<file path="config.mk">
export PLATFORM = asap7
export DESIGN_NAME = mac_send
export DESIGN_NICKNAME = d
export VERILOG_FILES = /design/src/rtl/mac_send.sv
export SDC_FILE = /design/constraint.sdc
export NUM_CORES = 1
export LEC_CHECK = 0
export ABC_CLOCK_PERIOD_IN_PS = 460
export BUFFER_PORTS_ARGS = -buffer_cell BUFx2_ASAP7_75t_R
export CAP_MARGIN = 20
export CELL_PAD_IN_SITES_DETAIL_PLACEMENT = 0
export CELL_PAD_IN_SITES_GLOBAL_PLACEMENT = 1
export CORE_MARGIN = 1.5
export CORE_UTILIZATION = 45
export CORNER = TC
export CTS_BUF_LIST = BUFx8_ASAP7_75t_R
export DETAILED_ROUTE_END_ITERATION = 8
export GPL_TIMING_DRIVEN = 0
export MAX_ROUTING_LAYER = M5
export PLACE_DENSITY = 0.73
export SLEW_MARGIN = 5
export SYNTH_ARGS = -nofsm -noshare
export SYNTH_HDL_FRONTEND = slang
export SYNTH_SLANG_ARGS = --single-unit
</file>
<file path="constraint.sdc">
# times in ps, capacitances in fF
create_clock -name clock -period 460 [get_ports clock]
set_clock_uncertainty 20 [all_clocks]
set_input_delay 46 -clock clock [delete_from_list [all_inputs] [get_ports clock]]
set_output_delay 46 -clock clock [all_outputs]
set_load 2 [all_outputs]
</file>
<file path="src/rtl/mac_send.sv">
// Ethernet MAC transmit framer: payload -> optional zero pad -> 4-byte reflected CRC-32 FCS.
// Define MAC_SEND_PAD_EN to pad short frames to 60 bytes before the FCS.
`timescale 1ns/1ps
module mac_send (
  input  logic        clock,
  input  logic        reset,
  input  logic [7:0]  in_data,
  input  logic        in_valid,
  input  logic        in_last,
  output logic        in_ready,
  input  logic        phy_active,
  output logic [7:0]  tx_data,
  output logic        tx_enable,
  output logic        underrun,
  output logic [15:0] frame_count
);
`ifdef MAC_SEND_PAD_EN
  typedef enum logic [1:0] {IDLE, PAYLOAD, PAD, FCS} state_t;
`else
  typedef enum logic [1:0] {IDLE, PAYLOAD, FCS} state_t;
`endif

  state_t      state, n_state, last_state;
  logic [10:0] count, n_count, count_inc;
  logic [31:0] crc, n_crc;
  logic [1:0]  fcs_idx, n_idx;
  logic        aborted, n_abort;
  logic [7:0]  n_data, fcs_byte;
  logic        n_en, n_under, ready_c;
  logic [15:0] n_fc;

  function automatic logic [31:0] crc_byte(input logic [31:0] c, input logic [7:0] d);
    logic [31:0] r;
    r = c ^ {24'h0, d};
    for (int b = 0; b < 8; b++)
      r = r[0] ? ((r >> 1) ^ 32'hEDB88320) : (r >> 1);
    return r;
  endfunction

  assign count_inc = (count == 11'h7FF) ? count : count + 11'd1;
  assign fcs_byte  = crc[{fcs_idx, 3'b000} +: 8];
  // Held off during reset even though the FSM already sits in IDLE.
  assign in_ready  = ready_c & ~reset;

  always_comb begin
    n_state    = state;
    n_count    = count;
    n_crc      = crc;
    n_idx      = fcs_idx;
    n_abort    = aborted;
    n_data     = 8'h00;
    n_en       = 1'b0;
    n_under    = 1'b0;
    n_fc       = frame_count;
    ready_c    = 1'b0;
    last_state = FCS;
`ifdef MAC_SEND_PAD_EN
    if (((state == IDLE) ? 11'd1 : count_inc) < 11'd60) last_state = PAD;
`endif
    case (state)
      IDLE: begin
        ready_c = ~phy_active & ~tx_enable;
        if (in_valid && ready_c) begin
          n_state = in_last ? last_state : PAYLOAD;
          n_count = 11'd1;
          n_crc   = crc_byte(32'hFFFFFFFF, in_data);
          n_data  = in_data;
          n_en    = 1'b1;
          n_abort = 1'b0;
          n_idx   = 2'd0;
        end
      end
      PAYLOAD: begin
        ready_c = 1'b1;
        n_en    = 1'b1;
        if (in_valid) begin
          n_data  = in_data;
          n_count = count_inc;
          n_crc   = crc_byte(crc, in_data);
          n_idx   = 2'd0;
          if (in_last) n_state = last_state;
        end else begin
          // Starved: the first bad-FCS byte goes out now so tx_enable never gaps.
          n_under = 1'b1;
          n_abort = 1'b1;
          n_data  = crc[7:0];
          n_idx   = 2'd1;
          n_state = FCS;
        end
      end
`ifdef MAC_SEND_PAD_EN
      PAD: begin
        n_en    = 1'b1;
        n_count = count_inc;
        n_crc   = crc_byte(crc, 8'h00);
        n_idx   = 2'd0;
        if (count_inc == 11'd60) n_state = FCS;
      end
`endif
      FCS: begin
        n_en   = 1'b1;
        n_data = aborted ? fcs_byte : ~fcs_byte;
        n_idx  = fcs_idx + 2'd1;
        if (fcs_idx == 2'd3) begin
          n_state = IDLE;
          if (!aborted) n_fc = frame_count + 16'd1;
        end
      end
      default: n_state = IDLE;
    endcase
  end

  always_ff @(posedge clock or posedge reset) begin
    if (reset) state <= IDLE;
    else       state <= n_state;
  end

  always_ff @(posedge clock or posedge reset) begin
    if (reset) begin
      count       <= 11'd0;
      crc         <= 32'hFFFFFFFF;
      fcs_idx     <= 2'd0;
      aborted     <= 1'b0;
      tx_data     <= 8'h00;
      tx_enable   <= 1'b0;
      underrun    <= 1'b0;
      frame_count <= 16'd0;
    end else begin
      count       <= n_count;
      crc         <= n_crc;
      fcs_idx     <= n_idx;
      aborted     <= n_abort;
      tx_data     <= n_data;
      tx_enable   <= n_en;
      underrun    <= n_under;
      frame_count <= n_fc;
    end
  end
endmodule

</file>
==> flow_metrics.env, run 1 <==
export IMPL_status="finished clean"
export IMPL_netlist_area_um2=71.9
export IMPL_fin_crit_ps=414
export IMPL_worstSetupEndpointType="register"
export IMPL_yosys_register_bits=63
export IMPL_worst_hold_slack_ps=3.78
export IMPL_grt_usage=0.110
export IMPL_die_area_um2=245
export IMPL_hpwl_um=1240
export IMPL_chipHeight_um=15.6
export IMPL_antennaDiodeCount=0
export IMPL_synth_top_area_share=0.332
export IMPL_coreArea_um2=156
export IMPL_slew_violations=0
export IMPL_synth_top_area_cell="DFFASRHQNx1"
export IMPL_drcViolationCount=0
export IMPL_crit_type="reg2reg"
export IMPL_wl_m3_um=833
export IMPL_powerDensity_nw_per_um2=17000
export IMPL_cts_setup_buffers=0
export IMPL_vias=4953
export IMPL_pre_cts_slack_ps=41.3
export IMPL_cts_sinks=63
export IMPL_tns_ps=0
export IMPL_clock_path_buffers=2
export IMPL_ys_types=28
export IMPL_vias_per_cell=7.02
export IMPL_first_pass_iters=4
export IMPL_cts_tree="built"
export IMPL_grt_max_degree=34
export IMPL_syn_to_final_growth_pct=14.5
export IMPL_cts_buffers=9
export IMPL_rows=46
export IMPL_rsz0062_at_grt="false"
export IMPL_synth_seq_area_share=0.332
export IMPL_port_buffers=30
export IMPL_reg2reg_depth=7
export IMPL_period_share=0.901
export IMPL_cp_data_arrival_time_ps=429
export IMPL_overflow=0
export IMPL_cp_max_fo=10
export IMPL_wire_per_inst_um=2.40
export IMPL_drt_wl_total_um=1690
export IMPL_setup_viol=0
export IMPL_path_clk_slew_ps=15
export IMPL_fmax_mhz=2410
export IMPL_initial_core_util=0.460
export IMPL_ioPinCount=40
export IMPL_netlist_instances=504
export IMPL_htreeDepth=3
export IMPL_cts_root_buf="BUFx8"
export IMPL_fin_ws_ps=45.6
export IMPL_place_area_um2=80.0
export IMPL_grt_pass1_wl_um=2550
export IMPL_fillCellCount=846
export IMPL_cellLeakagePower_nw=58.9
export IMPL_max_vdd_ir_drop_mv=4.33
export IMPL_crit_path_start_kind="register"
export IMPL_yosys_warnings=1
export IMPL_route_m4_wl_um=108
export IMPL_synth_avg_cell_area_um2=0.143
export IMPL_grt_pass1_vias=4455
export IMPL_nets=622
export IMPL_critPathRequiredTime_ps=475
export IMPL_antenna_left=0
export IMPL_clk_latency_ps=54
export IMPL_min_path_cells=3
export IMPL_relSlewSlack=0.580
export IMPL_hp_class="in2reg"
export IMPL_drt_m2_wl_um=711
export IMPL_synth_area_leaders="DFFASRHQNx1, XNOR2x2, AO21x1, XOR2x2, NAND2x1"
export IMPL_finalWeightedCongestion=0.659
export IMPL_maxCapViolCount=0
export IMPL_finalHoldViolations=0
export IMPL_worst_slew_pin_slew_ps=134
export IMPL_drt_iter0_drc=130
export IMPL_drive_above_1_share=0.448
export IMPL_final_area_um2=82.3
export IMPL_die_w_um=15.6
==> registers in the layout (all words and copies together) (netlist names) <==
signal and cells:
frame_count 16, underrun 1, fcs_idx 2, tx_data 8, state 2, crc 32
tx_enable 1, aborted 1
==> metrics by stage <==
step                 util  power (mW)  instances
finish              0.527        1.40        706
CTS                 0.527        1.40        706
detailed placement  0.512        1.24        689
global placement    0.509        1.24        688
global route        0.527        1.44        706
floorplan               -        1.14        566
==> report_power, final <==
group | leakage [nW] | internal [mW] | switching [mW]
combinational | 45.3 | 0.565 | 0.395
sequential | 10.6 | 0.225 | 0.0589
clock | 3.04 | 0.0850 | 0.0683
==> per-layer routing <==
layer | track usage | vias to the layer above | part of all wire
M1 | - | 1788 | -
M2 | 0.202 | 2870 | 0.42
M6 | - | 0 | 0
M4 | 0.0157 | 33 | 0.064
M7 | - | - | 0
M3 | 0.169 | 262 | 0.49
M5 | 0.0234 | 0 | 0.024
==> worst max-delay path, stage by stage (launching register included) <==
cell         delay [ps]
DFFASRHQNx1          63
INVx1                52
OR5x1                58
BUFx3                28
OR5x1                69
OR5x1                61
NOR2x1               18
XNOR2x1              23
==> synth_stat cells (all sizes together) <==
master     count
NAND2         33
OAI21          8
NOR3           1
DFFASRHQN     63
BUF           32
TIEHI          1
AND2           9
AOI211         1
NOR2          13
OR4            5
OR5            4
AND3          14
INV           55
XNOR2        112
AOI21         11
AO222          8
OA21          23
XOR2          21
OA211         16
AO22           1
NAND3          1
AO21          52
OR3           13
AO221          1
OR2            6
==> area by class of cell <==
type | instances | area, um^2 | share of cell area
well taps | 92 | 2.68 | 0.0326
clock buffers | 11 | 1.92 | 0.0234
multi-input cells | 353 | 43.2 | 0.524
repair buffers | 32 | 2.70 | 0.0328
tie cells | 63 | 2.76 | 0.0335
plain buffers | 32 | 2.41 | 0.0292
inverters | 55 | 2.43 | 0.0296
clock inverters | 5 | 0.379 | 0.00460
flip-flops and latches | 63 | 23.9 | 0.290
==> repair_timing <==
action                                 CTS  global route
hold buffers                             1             0
endpoints found under the hold margin   18             0
gates resized for setup                  0             0
==> final timing paths <==
path,start,end,slack [ps]
hold reg to reg,frame_count[15],frame_count[15],39
setup reg to reg,aborted,frame_count[15],46
min in group asynchronous,reset,frame_count[2],7
hold / removal,in_last,state[0],4
max in group asynchronous,reset,crc[26],296
setup / recovery,aborted,frame_count[15],46
==> cell families (layout without fill, tap and decap cells) <==
| logic type | count (synthesis) | in the layout | synth area share |
|---|---|---|---|
| other cells | 1 | 63 | 0.000608 |
| xor+xnor | 133 | 133 | 0.297 |
| flops | 63 | 63 | 0.332 |
| simple gates | 99 | 99 | 0.125 |
| compound gates | 121 | 121 | 0.178 |
| buf+inv | 87 | 135 | 0.0669 |
==> layout by cell type (no fill, tap or decap), types with 11 or more instances in the layout <==
cell type | netlist | final
XNOR2x2 | 111 | 111
DFFASRHQNx1 | 63 | 63
TIEHIx1 | 1 | 63
BUFx2 | 29 | 60
INVx1 | 55 | 54
AO21x1 | 52 | 52
NAND2x1 | 33 | 33
OA21x2 | 23 | 23
XOR2x2 | 21 | 21
OA211x2 | 16 | 16
AND3x1 | 14 | 14
OR3x1 | 13 | 13
NOR2x1 | 13 | 13
AOI21x1 | 11 | 11
BUFx8 | 0 | 11
Power figures use the tool's default switching activity.
==> run 2, diff against run 1 <==
==> config.mk (replaced) <==
export PLATFORM = asap7
export DESIGN_NAME = mac_send
export DESIGN_NICKNAME = d
export VERILOG_FILES = /design/src/rtl/mac_send.sv
export SDC_FILE = /design/constraint.sdc
export NUM_CORES = 1
export LEC_CHECK = 0
export ABC_CLOCK_PERIOD_IN_PS = 460
export BUFFER_PORTS_ARGS = -buffer_cell BUFx2_ASAP7_75t_R
export CAP_MARGIN = 20
export CELL_PAD_IN_SITES_DETAIL_PLACEMENT = 1
export CELL_PAD_IN_SITES_GLOBAL_PLACEMENT = 2
export CORE_MARGIN = 1.5
export CORE_UTILIZATION = 42
export CORNER = TC
export DETAILED_ROUTE_END_ITERATION = 8
export GPL_TIMING_DRIVEN = 0
export MAX_ROUTING_LAYER = M5
export PLACE_DENSITY = 0.79
export SLEW_MARGIN = 5
export SYNTH_ARGS = -nofsm -noshare
export SYNTH_HDL_FRONTEND = slang
export SYNTH_SLANG_ARGS = --single-unit
==> run 2 against run 1 <==
Compared with the run above:
- critical path depth stayed put
- global-route usage down 0.28 points
- combinational power rose by 0.5%
- wire length up 2.9%
- clock-buffer cell count grew 2
- sequential power barely moved
- critical endpoint unchanged
- largest cell class unchanged
==> flow_metrics.env, run 2 (synthesized netlist as in run 1, its figures left out) <==
export IMPL_syn_to_final_growth_pct=14.1
export IMPL_cp_data_arrival_time_ps=440
export IMPL_final_area_um2=82.1
export IMPL_slew_violations=0
export IMPL_rsz0062_at_grt="false"
export IMPL_cts_buffers=9
export IMPL_htreeDepth=3
export IMPL_antennaDiodeCount=0
export IMPL_critPathSlowestCell="OR5x1"
export IMPL_crit_chain="INVx1, OR5x1, BUFx3, OR5x1, OR5x1, NOR2x1, XNOR2x1"
export IMPL_finalHoldViolations=0
export IMPL_clock_path_buffers=2
export IMPL_grt_pass1_vias=4573
export IMPL_clkPwrFrac=0.090
export IMPL_switchingPower_uw=520
export IMPL_period_share=0.905
export IMPL_grt_pass1_wl_um=2650
export IMPL_reg_top3="crc x32, frame_count x16, tx_data x8"
export IMPL_combinationalPowerShare=0.704
export IMPL_hpwl_um=1310
export IMPL_worst_slew_pin_slew_ps=136
export IMPL_crit_path_start_kind="register"
export IMPL_drt_wl_total_um=1740
export IMPL_path_clk_slew_ps=21
export IMPL_cellLeakagePower_nw=58.2
export IMPL_cts_setup_buffers=0
export IMPL_grt_usage=0.107
export IMPL_relSlewSlack=0.576
export IMPL_ioPinCount=40
export IMPL_drt_iter0_drc=81
export IMPL_vias_per_cell=6.87
export IMPL_drive_above_1_share=0.450
export IMPL_initial_core_util=0.425
export IMPL_cts_tree="built"
export IMPL_coreArea_um2=169
export IMPL_wire_per_inst_um=2.45
export IMPL_drcViolationCount=0
export IMPL_port_buffers=30
export IMPL_first_pass_iters=4
export IMPL_max_vdd_ir_drop_mv=4.28
export IMPL_cp_max_fo=10
export IMPL_vias=4890
export IMPL_finalWeightedCongestion=0.637
export IMPL_overflow=0
export IMPL_worst_hold_slack_ps=5.07
export IMPL_status="finished clean"
export IMPL_chipHeight_um=16.1
export IMPL_max_stage_delay_ps=69
export IMPL_die_w_um=16.1
export IMPL_powerDensity_nw_per_um2=16700
export IMPL_fin_crit_ps=416
export IMPL_critPathRequiredTime_ps=484
export IMPL_fmax_mhz=2400
export IMPL_die_area_um2=259
export IMPL_maxCapViolCount=0
export IMPL_fillCellCount=1114
export IMPL_utilization=0.485
export IMPL_p_seq_frac=0.206
export IMPL_worstSetupEndpointType="register"
export IMPL_swShare=0.379
export IMPL_hp_class="in2reg"
export IMPL_layout_common_cells="XNOR2x2, BUFx2, DFFASRHQNx1, TIEHIx1, INVx1"
export IMPL_final_common_cell="XNOR2x2"
export IMPL_top_register="crc"
export IMPL_largest_reg_flops=32
export IMPL_antenna_left=0
export IMPL_clk_latency_ps=63
export IMPL_crit_top_cell="OR5x1"
export IMPL_grt_max_degree=35
export IMPL_fin_total_pwr_mw=1.37
export IMPL_nets=625
export IMPL_cts_root_buf="BUFx4"
export IMPL_setup_viol=0
export IMPL_crit_type="reg2reg"
export IMPL_place_area_um2=80.1
export IMPL_cts_sinks=63
export IMPL_rows=48
export IMPL_internal_power_uw=852
[run 2: cell types whose count changed in the layout (fill, tap and decap cells not counted), sizes merged]
cell,before,now
INV,60,57
BUF,75,80
[run 2: final timing paths]
check                                     start         endpoint  slack, ps  depth (start not counted)
worst max register to register          aborted  frame_count[15]         44                          7
worst max-delay path                    aborted  frame_count[15]         44                          7
worst min-delay path                 in_data[4]       tx_data[4]          5                          2
min in group asynchronous                 reset   frame_count[9]         16                          4
worst min register to register  frame_count[15]  frame_count[15]         40                          1
max in group asynchronous                 reset          crc[30]        279                          5
[run 2: layout make-up]
| class | instances | area (um^2) | share of cell area |
|---|---|---|---|
| inverters | 55 | 2.43 | 0.0297 |
| repair buffers | 35 | 2.92 | 0.0355 |
| well taps | 96 | 2.80 | 0.0341 |
| clock inverters | 2 | 0.160 | 0.00195 |
| clock buffers | 13 | 1.55 | 0.0188 |
| plain buffers | 32 | 2.41 | 0.0293 |
| tie cells | 63 | 2.76 | 0.0336 |
| flip-flops and latches | 63 | 23.9 | 0.291 |
| multi-input cells | 353 | 43.2 | 0.526 |
[run 2: power by group through the flow]
stage,logic [mW],clock network [mW],registers (mW)
after floorplan,0.858,0,0.277
after global placement,0.954,0,0.287
after detailed placement,0.962,0,0.287
after CTS,0.966,0.127,0.282
after global routing,1.00,0.131,0.287
final,0.966,0.123,0.282
[run 2: routing by layer]
| layer | routed length (um) | GRT usage | share of wire |
|---|---|---|---|
| M2 | 727 | 0.196 | 0.42 |
| M7 | 0 | - | 0 |
| M4 | 105 | 0.0126 | 0.060 |
| M3 | 867 | 0.168 | 0.50 |
| M5 | 42 | 0.0228 | 0.024 |
| M6 | 0 | - | 0 |
[run 2: through the flow]
stage          worst slack (ps)  std cells  setup TNS (ps)
2_1_floorplan              41.0        566               0
3_3_place_gp              -64.4        692            -146
3_5_place_dp               39.5        693               0
4_1_cts                    41.4        711               0
5_1_grt                    31.5        712               0
6_report                   43.5        712               0
[run 2: critical path: cells and delay by family (launching register included)]
family	cells	cell delay, ps
xor+xnor	1	23
buf+inv	2	80
flops	1	67
simple gates	4	205
[run 2: what timing repair did]
action	in CTS	in global routing
resized for setup	0	0
hold buffers	3	1
endpoints found under the hold margin	15	7
==> run 3, diff against run 2 <==
--- a/config.mk
+++ b/config.mk
@@ -16,7 +16,7 @@
 export DETAILED_ROUTE_END_ITERATION = 8
 export GPL_TIMING_DRIVEN = 0
 export MAX_ROUTING_LAYER = M5
-export PLACE_DENSITY = 0.79
+export PLACE_DENSITY = 0.85
 export SLEW_MARGIN = 5
 export SYNTH_ARGS = -nofsm -noshare
 export SYNTH_HDL_FRONTEND = slang
==> run 3 against run 2 <==
Compared with the run above:
- wire length up 2.2%
- design area up 0.46%
- worst hold slack worse by 0.74 ps
- combinational power up 0.6%
- non-clock buffer count up 3
- sequential power about the same
- global-route usage up 0.29 points
- critical path type unchanged
- largest cell class unchanged
==> flow_metrics.env, run 3 (synthesized netlist as in run 1, its figures left out) <==
export IMPL_status="finished clean"
export IMPL_top_register="crc"
export IMPL_hpwl_um=1320
export IMPL_wl_m3_um=892
export IMPL_path_clk_slew_ps=24
export IMPL_clock_path_buffers=2
export IMPL_worst_slew_pin_slew_ps=132
export IMPL_cp_endpoint="frame_count[15]"
export IMPL_fmax_mhz=2400
export IMPL_grt_pass1_vias=4774
export IMPL_maxCapViolCount=0
export IMPL_die_w_um=16.1
export IMPL_fillCellCount=1103
export IMPL_worst_hold_slack_ps=4.32
export IMPL_die_area_um2=259
export IMPL_relSlewSlack=0.589
export IMPL_hp_class="in2reg"
export IMPL_r2r_end="frame_count[15]"
export IMPL_final_area_um2=82.4
export IMPL_first_pass_iters=4
export IMPL_cp_data_arrival_time_ps=443
export IMPL_reg_top3="crc x32, frame_count x16, tx_data x8"
export IMPL_finalWeightedCongestion=0.680
export IMPL_vias_per_cell=7.02
export IMPL_drt_m2_wl_um=703
export IMPL_chipHeight_um=16.1
export IMPL_reg2reg_depth=7
export IMPL_finalHoldViolations=0
export IMPL_htreeDepth=3
export IMPL_layout_common_cells="XNOR2x2, BUFx2, DFFASRHQNx1, TIEHIx1, INVx1"
export IMPL_regToRegStartpoint="aborted"
export IMPL_cts_root_buf="BUFx4"
export IMPL_ioPinCount=40
export IMPL_largest_reg_flops=32
export IMPL_nets=628
export IMPL_overflow=0
export IMPL_cts_setup_buffers=0
export IMPL_port_buffers=30
export IMPL_antennaDiodeCount=0
export IMPL_cts_tree="built"
export IMPL_route_m4_wl_um=137
export IMPL_slew_violations=0
export IMPL_grt_max_degree=35
export IMPL_cellLeakagePower_nw=58.6
export IMPL_coreArea_um2=169
export IMPL_rsz0062_at_grt="false"
export IMPL_initial_core_util=0.425
export IMPL_critPathRequiredTime_ps=487
export IMPL_fin_crit_ps=416
export IMPL_wire_per_inst_um=2.49
export IMPL_drt_iter0_drc=114
export IMPL_cts_buffers=9
export IMPL_drt_wl_total_um=1780
export IMPL_drcViolationCount=0
export IMPL_place_area_um2=80.1
export IMPL_cp_startpoint="aborted"
export IMPL_grt_usage=0.110
export IMPL_drive_above_1_share=0.453
export IMPL_rows=48
export IMPL_crit_path_start_kind="register"
export IMPL_max_vdd_ir_drop_mv=4.19
export IMPL_period_share=0.904
export IMPL_tns_ps=0
export IMPL_r2r_slack_ps=44
export IMPL_antenna_left=0
export IMPL_final_common_cell="XNOR2x2"
export IMPL_crit_type="reg2reg"
export IMPL_min_from="in_data[3]"
export IMPL_grt_pass1_wl_um=2730
export IMPL_vias=5023
export IMPL_worstSetupEndpointType="register"
export IMPL_cp_max_fo=10
export IMPL_clk_latency_ps=65
export IMPL_syn_to_final_growth_pct=14.7
export IMPL_powerDensity_nw_per_um2=16800
export IMPL_setup_viol=0
export IMPL_cts_sinks=63
==> run 3: layer usage <==
layer | vias up | part of all wire | global-route usage
M1 | 1800 | - | -
M2 | 2902 | 0.39 | 0.193
M3 | 287 | 0.50 | 0.175
M4 | 34 | 0.077 | 0.0177
M5 | 0 | 0.026 | 0.0236
M6 | 0 | 0 | -
M7 | - | 0 | -
==> run 3: timing repair <==
item | CTS | global route
endpoints found under the hold margin | 17 | 3
hold buffers | 4 | 3
gates resized for setup | 0 | 0
==> run 3: worst max-delay path: stages, from the launching register on <==
cell and delay (ps):
DFFASRHQNx1 66, INVx1 51, OR5x1 58, BUFx3 27, OR5x1 68, OR5x1 61, NOR2x1 19, XNOR2x1 23
==> run 3: worst min-delay path by stage <==
| stage | to | slack, ps | depth (start not counted) |
|---|---|---|---|
| after floorplan | frame_count[15] | 37 | 1 |
| after global placement | frame_count[15] | 39 | 1 |
| after detailed placement | frame_count[15] | 39 | 1 |
| after CTS | tx_data[4] | 0.7 | 2 |
| after global routing | tx_data[1] | 0.4 | 2 |
| final | tx_data[3] | 4 | 2 |
==> run 3: layout make-up <==
class                           instances  area [um^2]  area share
Clock buffer                           13         1.60      0.0195
Tap cell                               96         2.80      0.0340
Sequential cell                        63         23.9       0.290
Clock inverter                          3        0.262     0.00318
Inverter                               55         2.43      0.0295
Tie cell                               63         2.76      0.0334
Timing Repair Buffer                   38         3.13      0.0380
Buffer                                 32         2.41      0.0292
Multi-Input combinational cell        353         43.2       0.524
==> run 3: through the flow <==
step	worst slack [ps]	total power, mW	util	std cells
final	44.1	1.39	0.487	716
after global routing	29.0	1.44	0.487	716
after CTS	41.6	1.39	0.486	713
after detailed placement	40.2	1.25	0.473	693
after global placement	-62.3	1.24	0.470	692
after floorplan	41.0	1.14	-	566
==> run 3: power by group <==
group	switching (mW)	internal, mW
registers	0.0587	0.224
logic	0.406	0.566
clock network	0.0659	0.0675
total	0.531	0.857
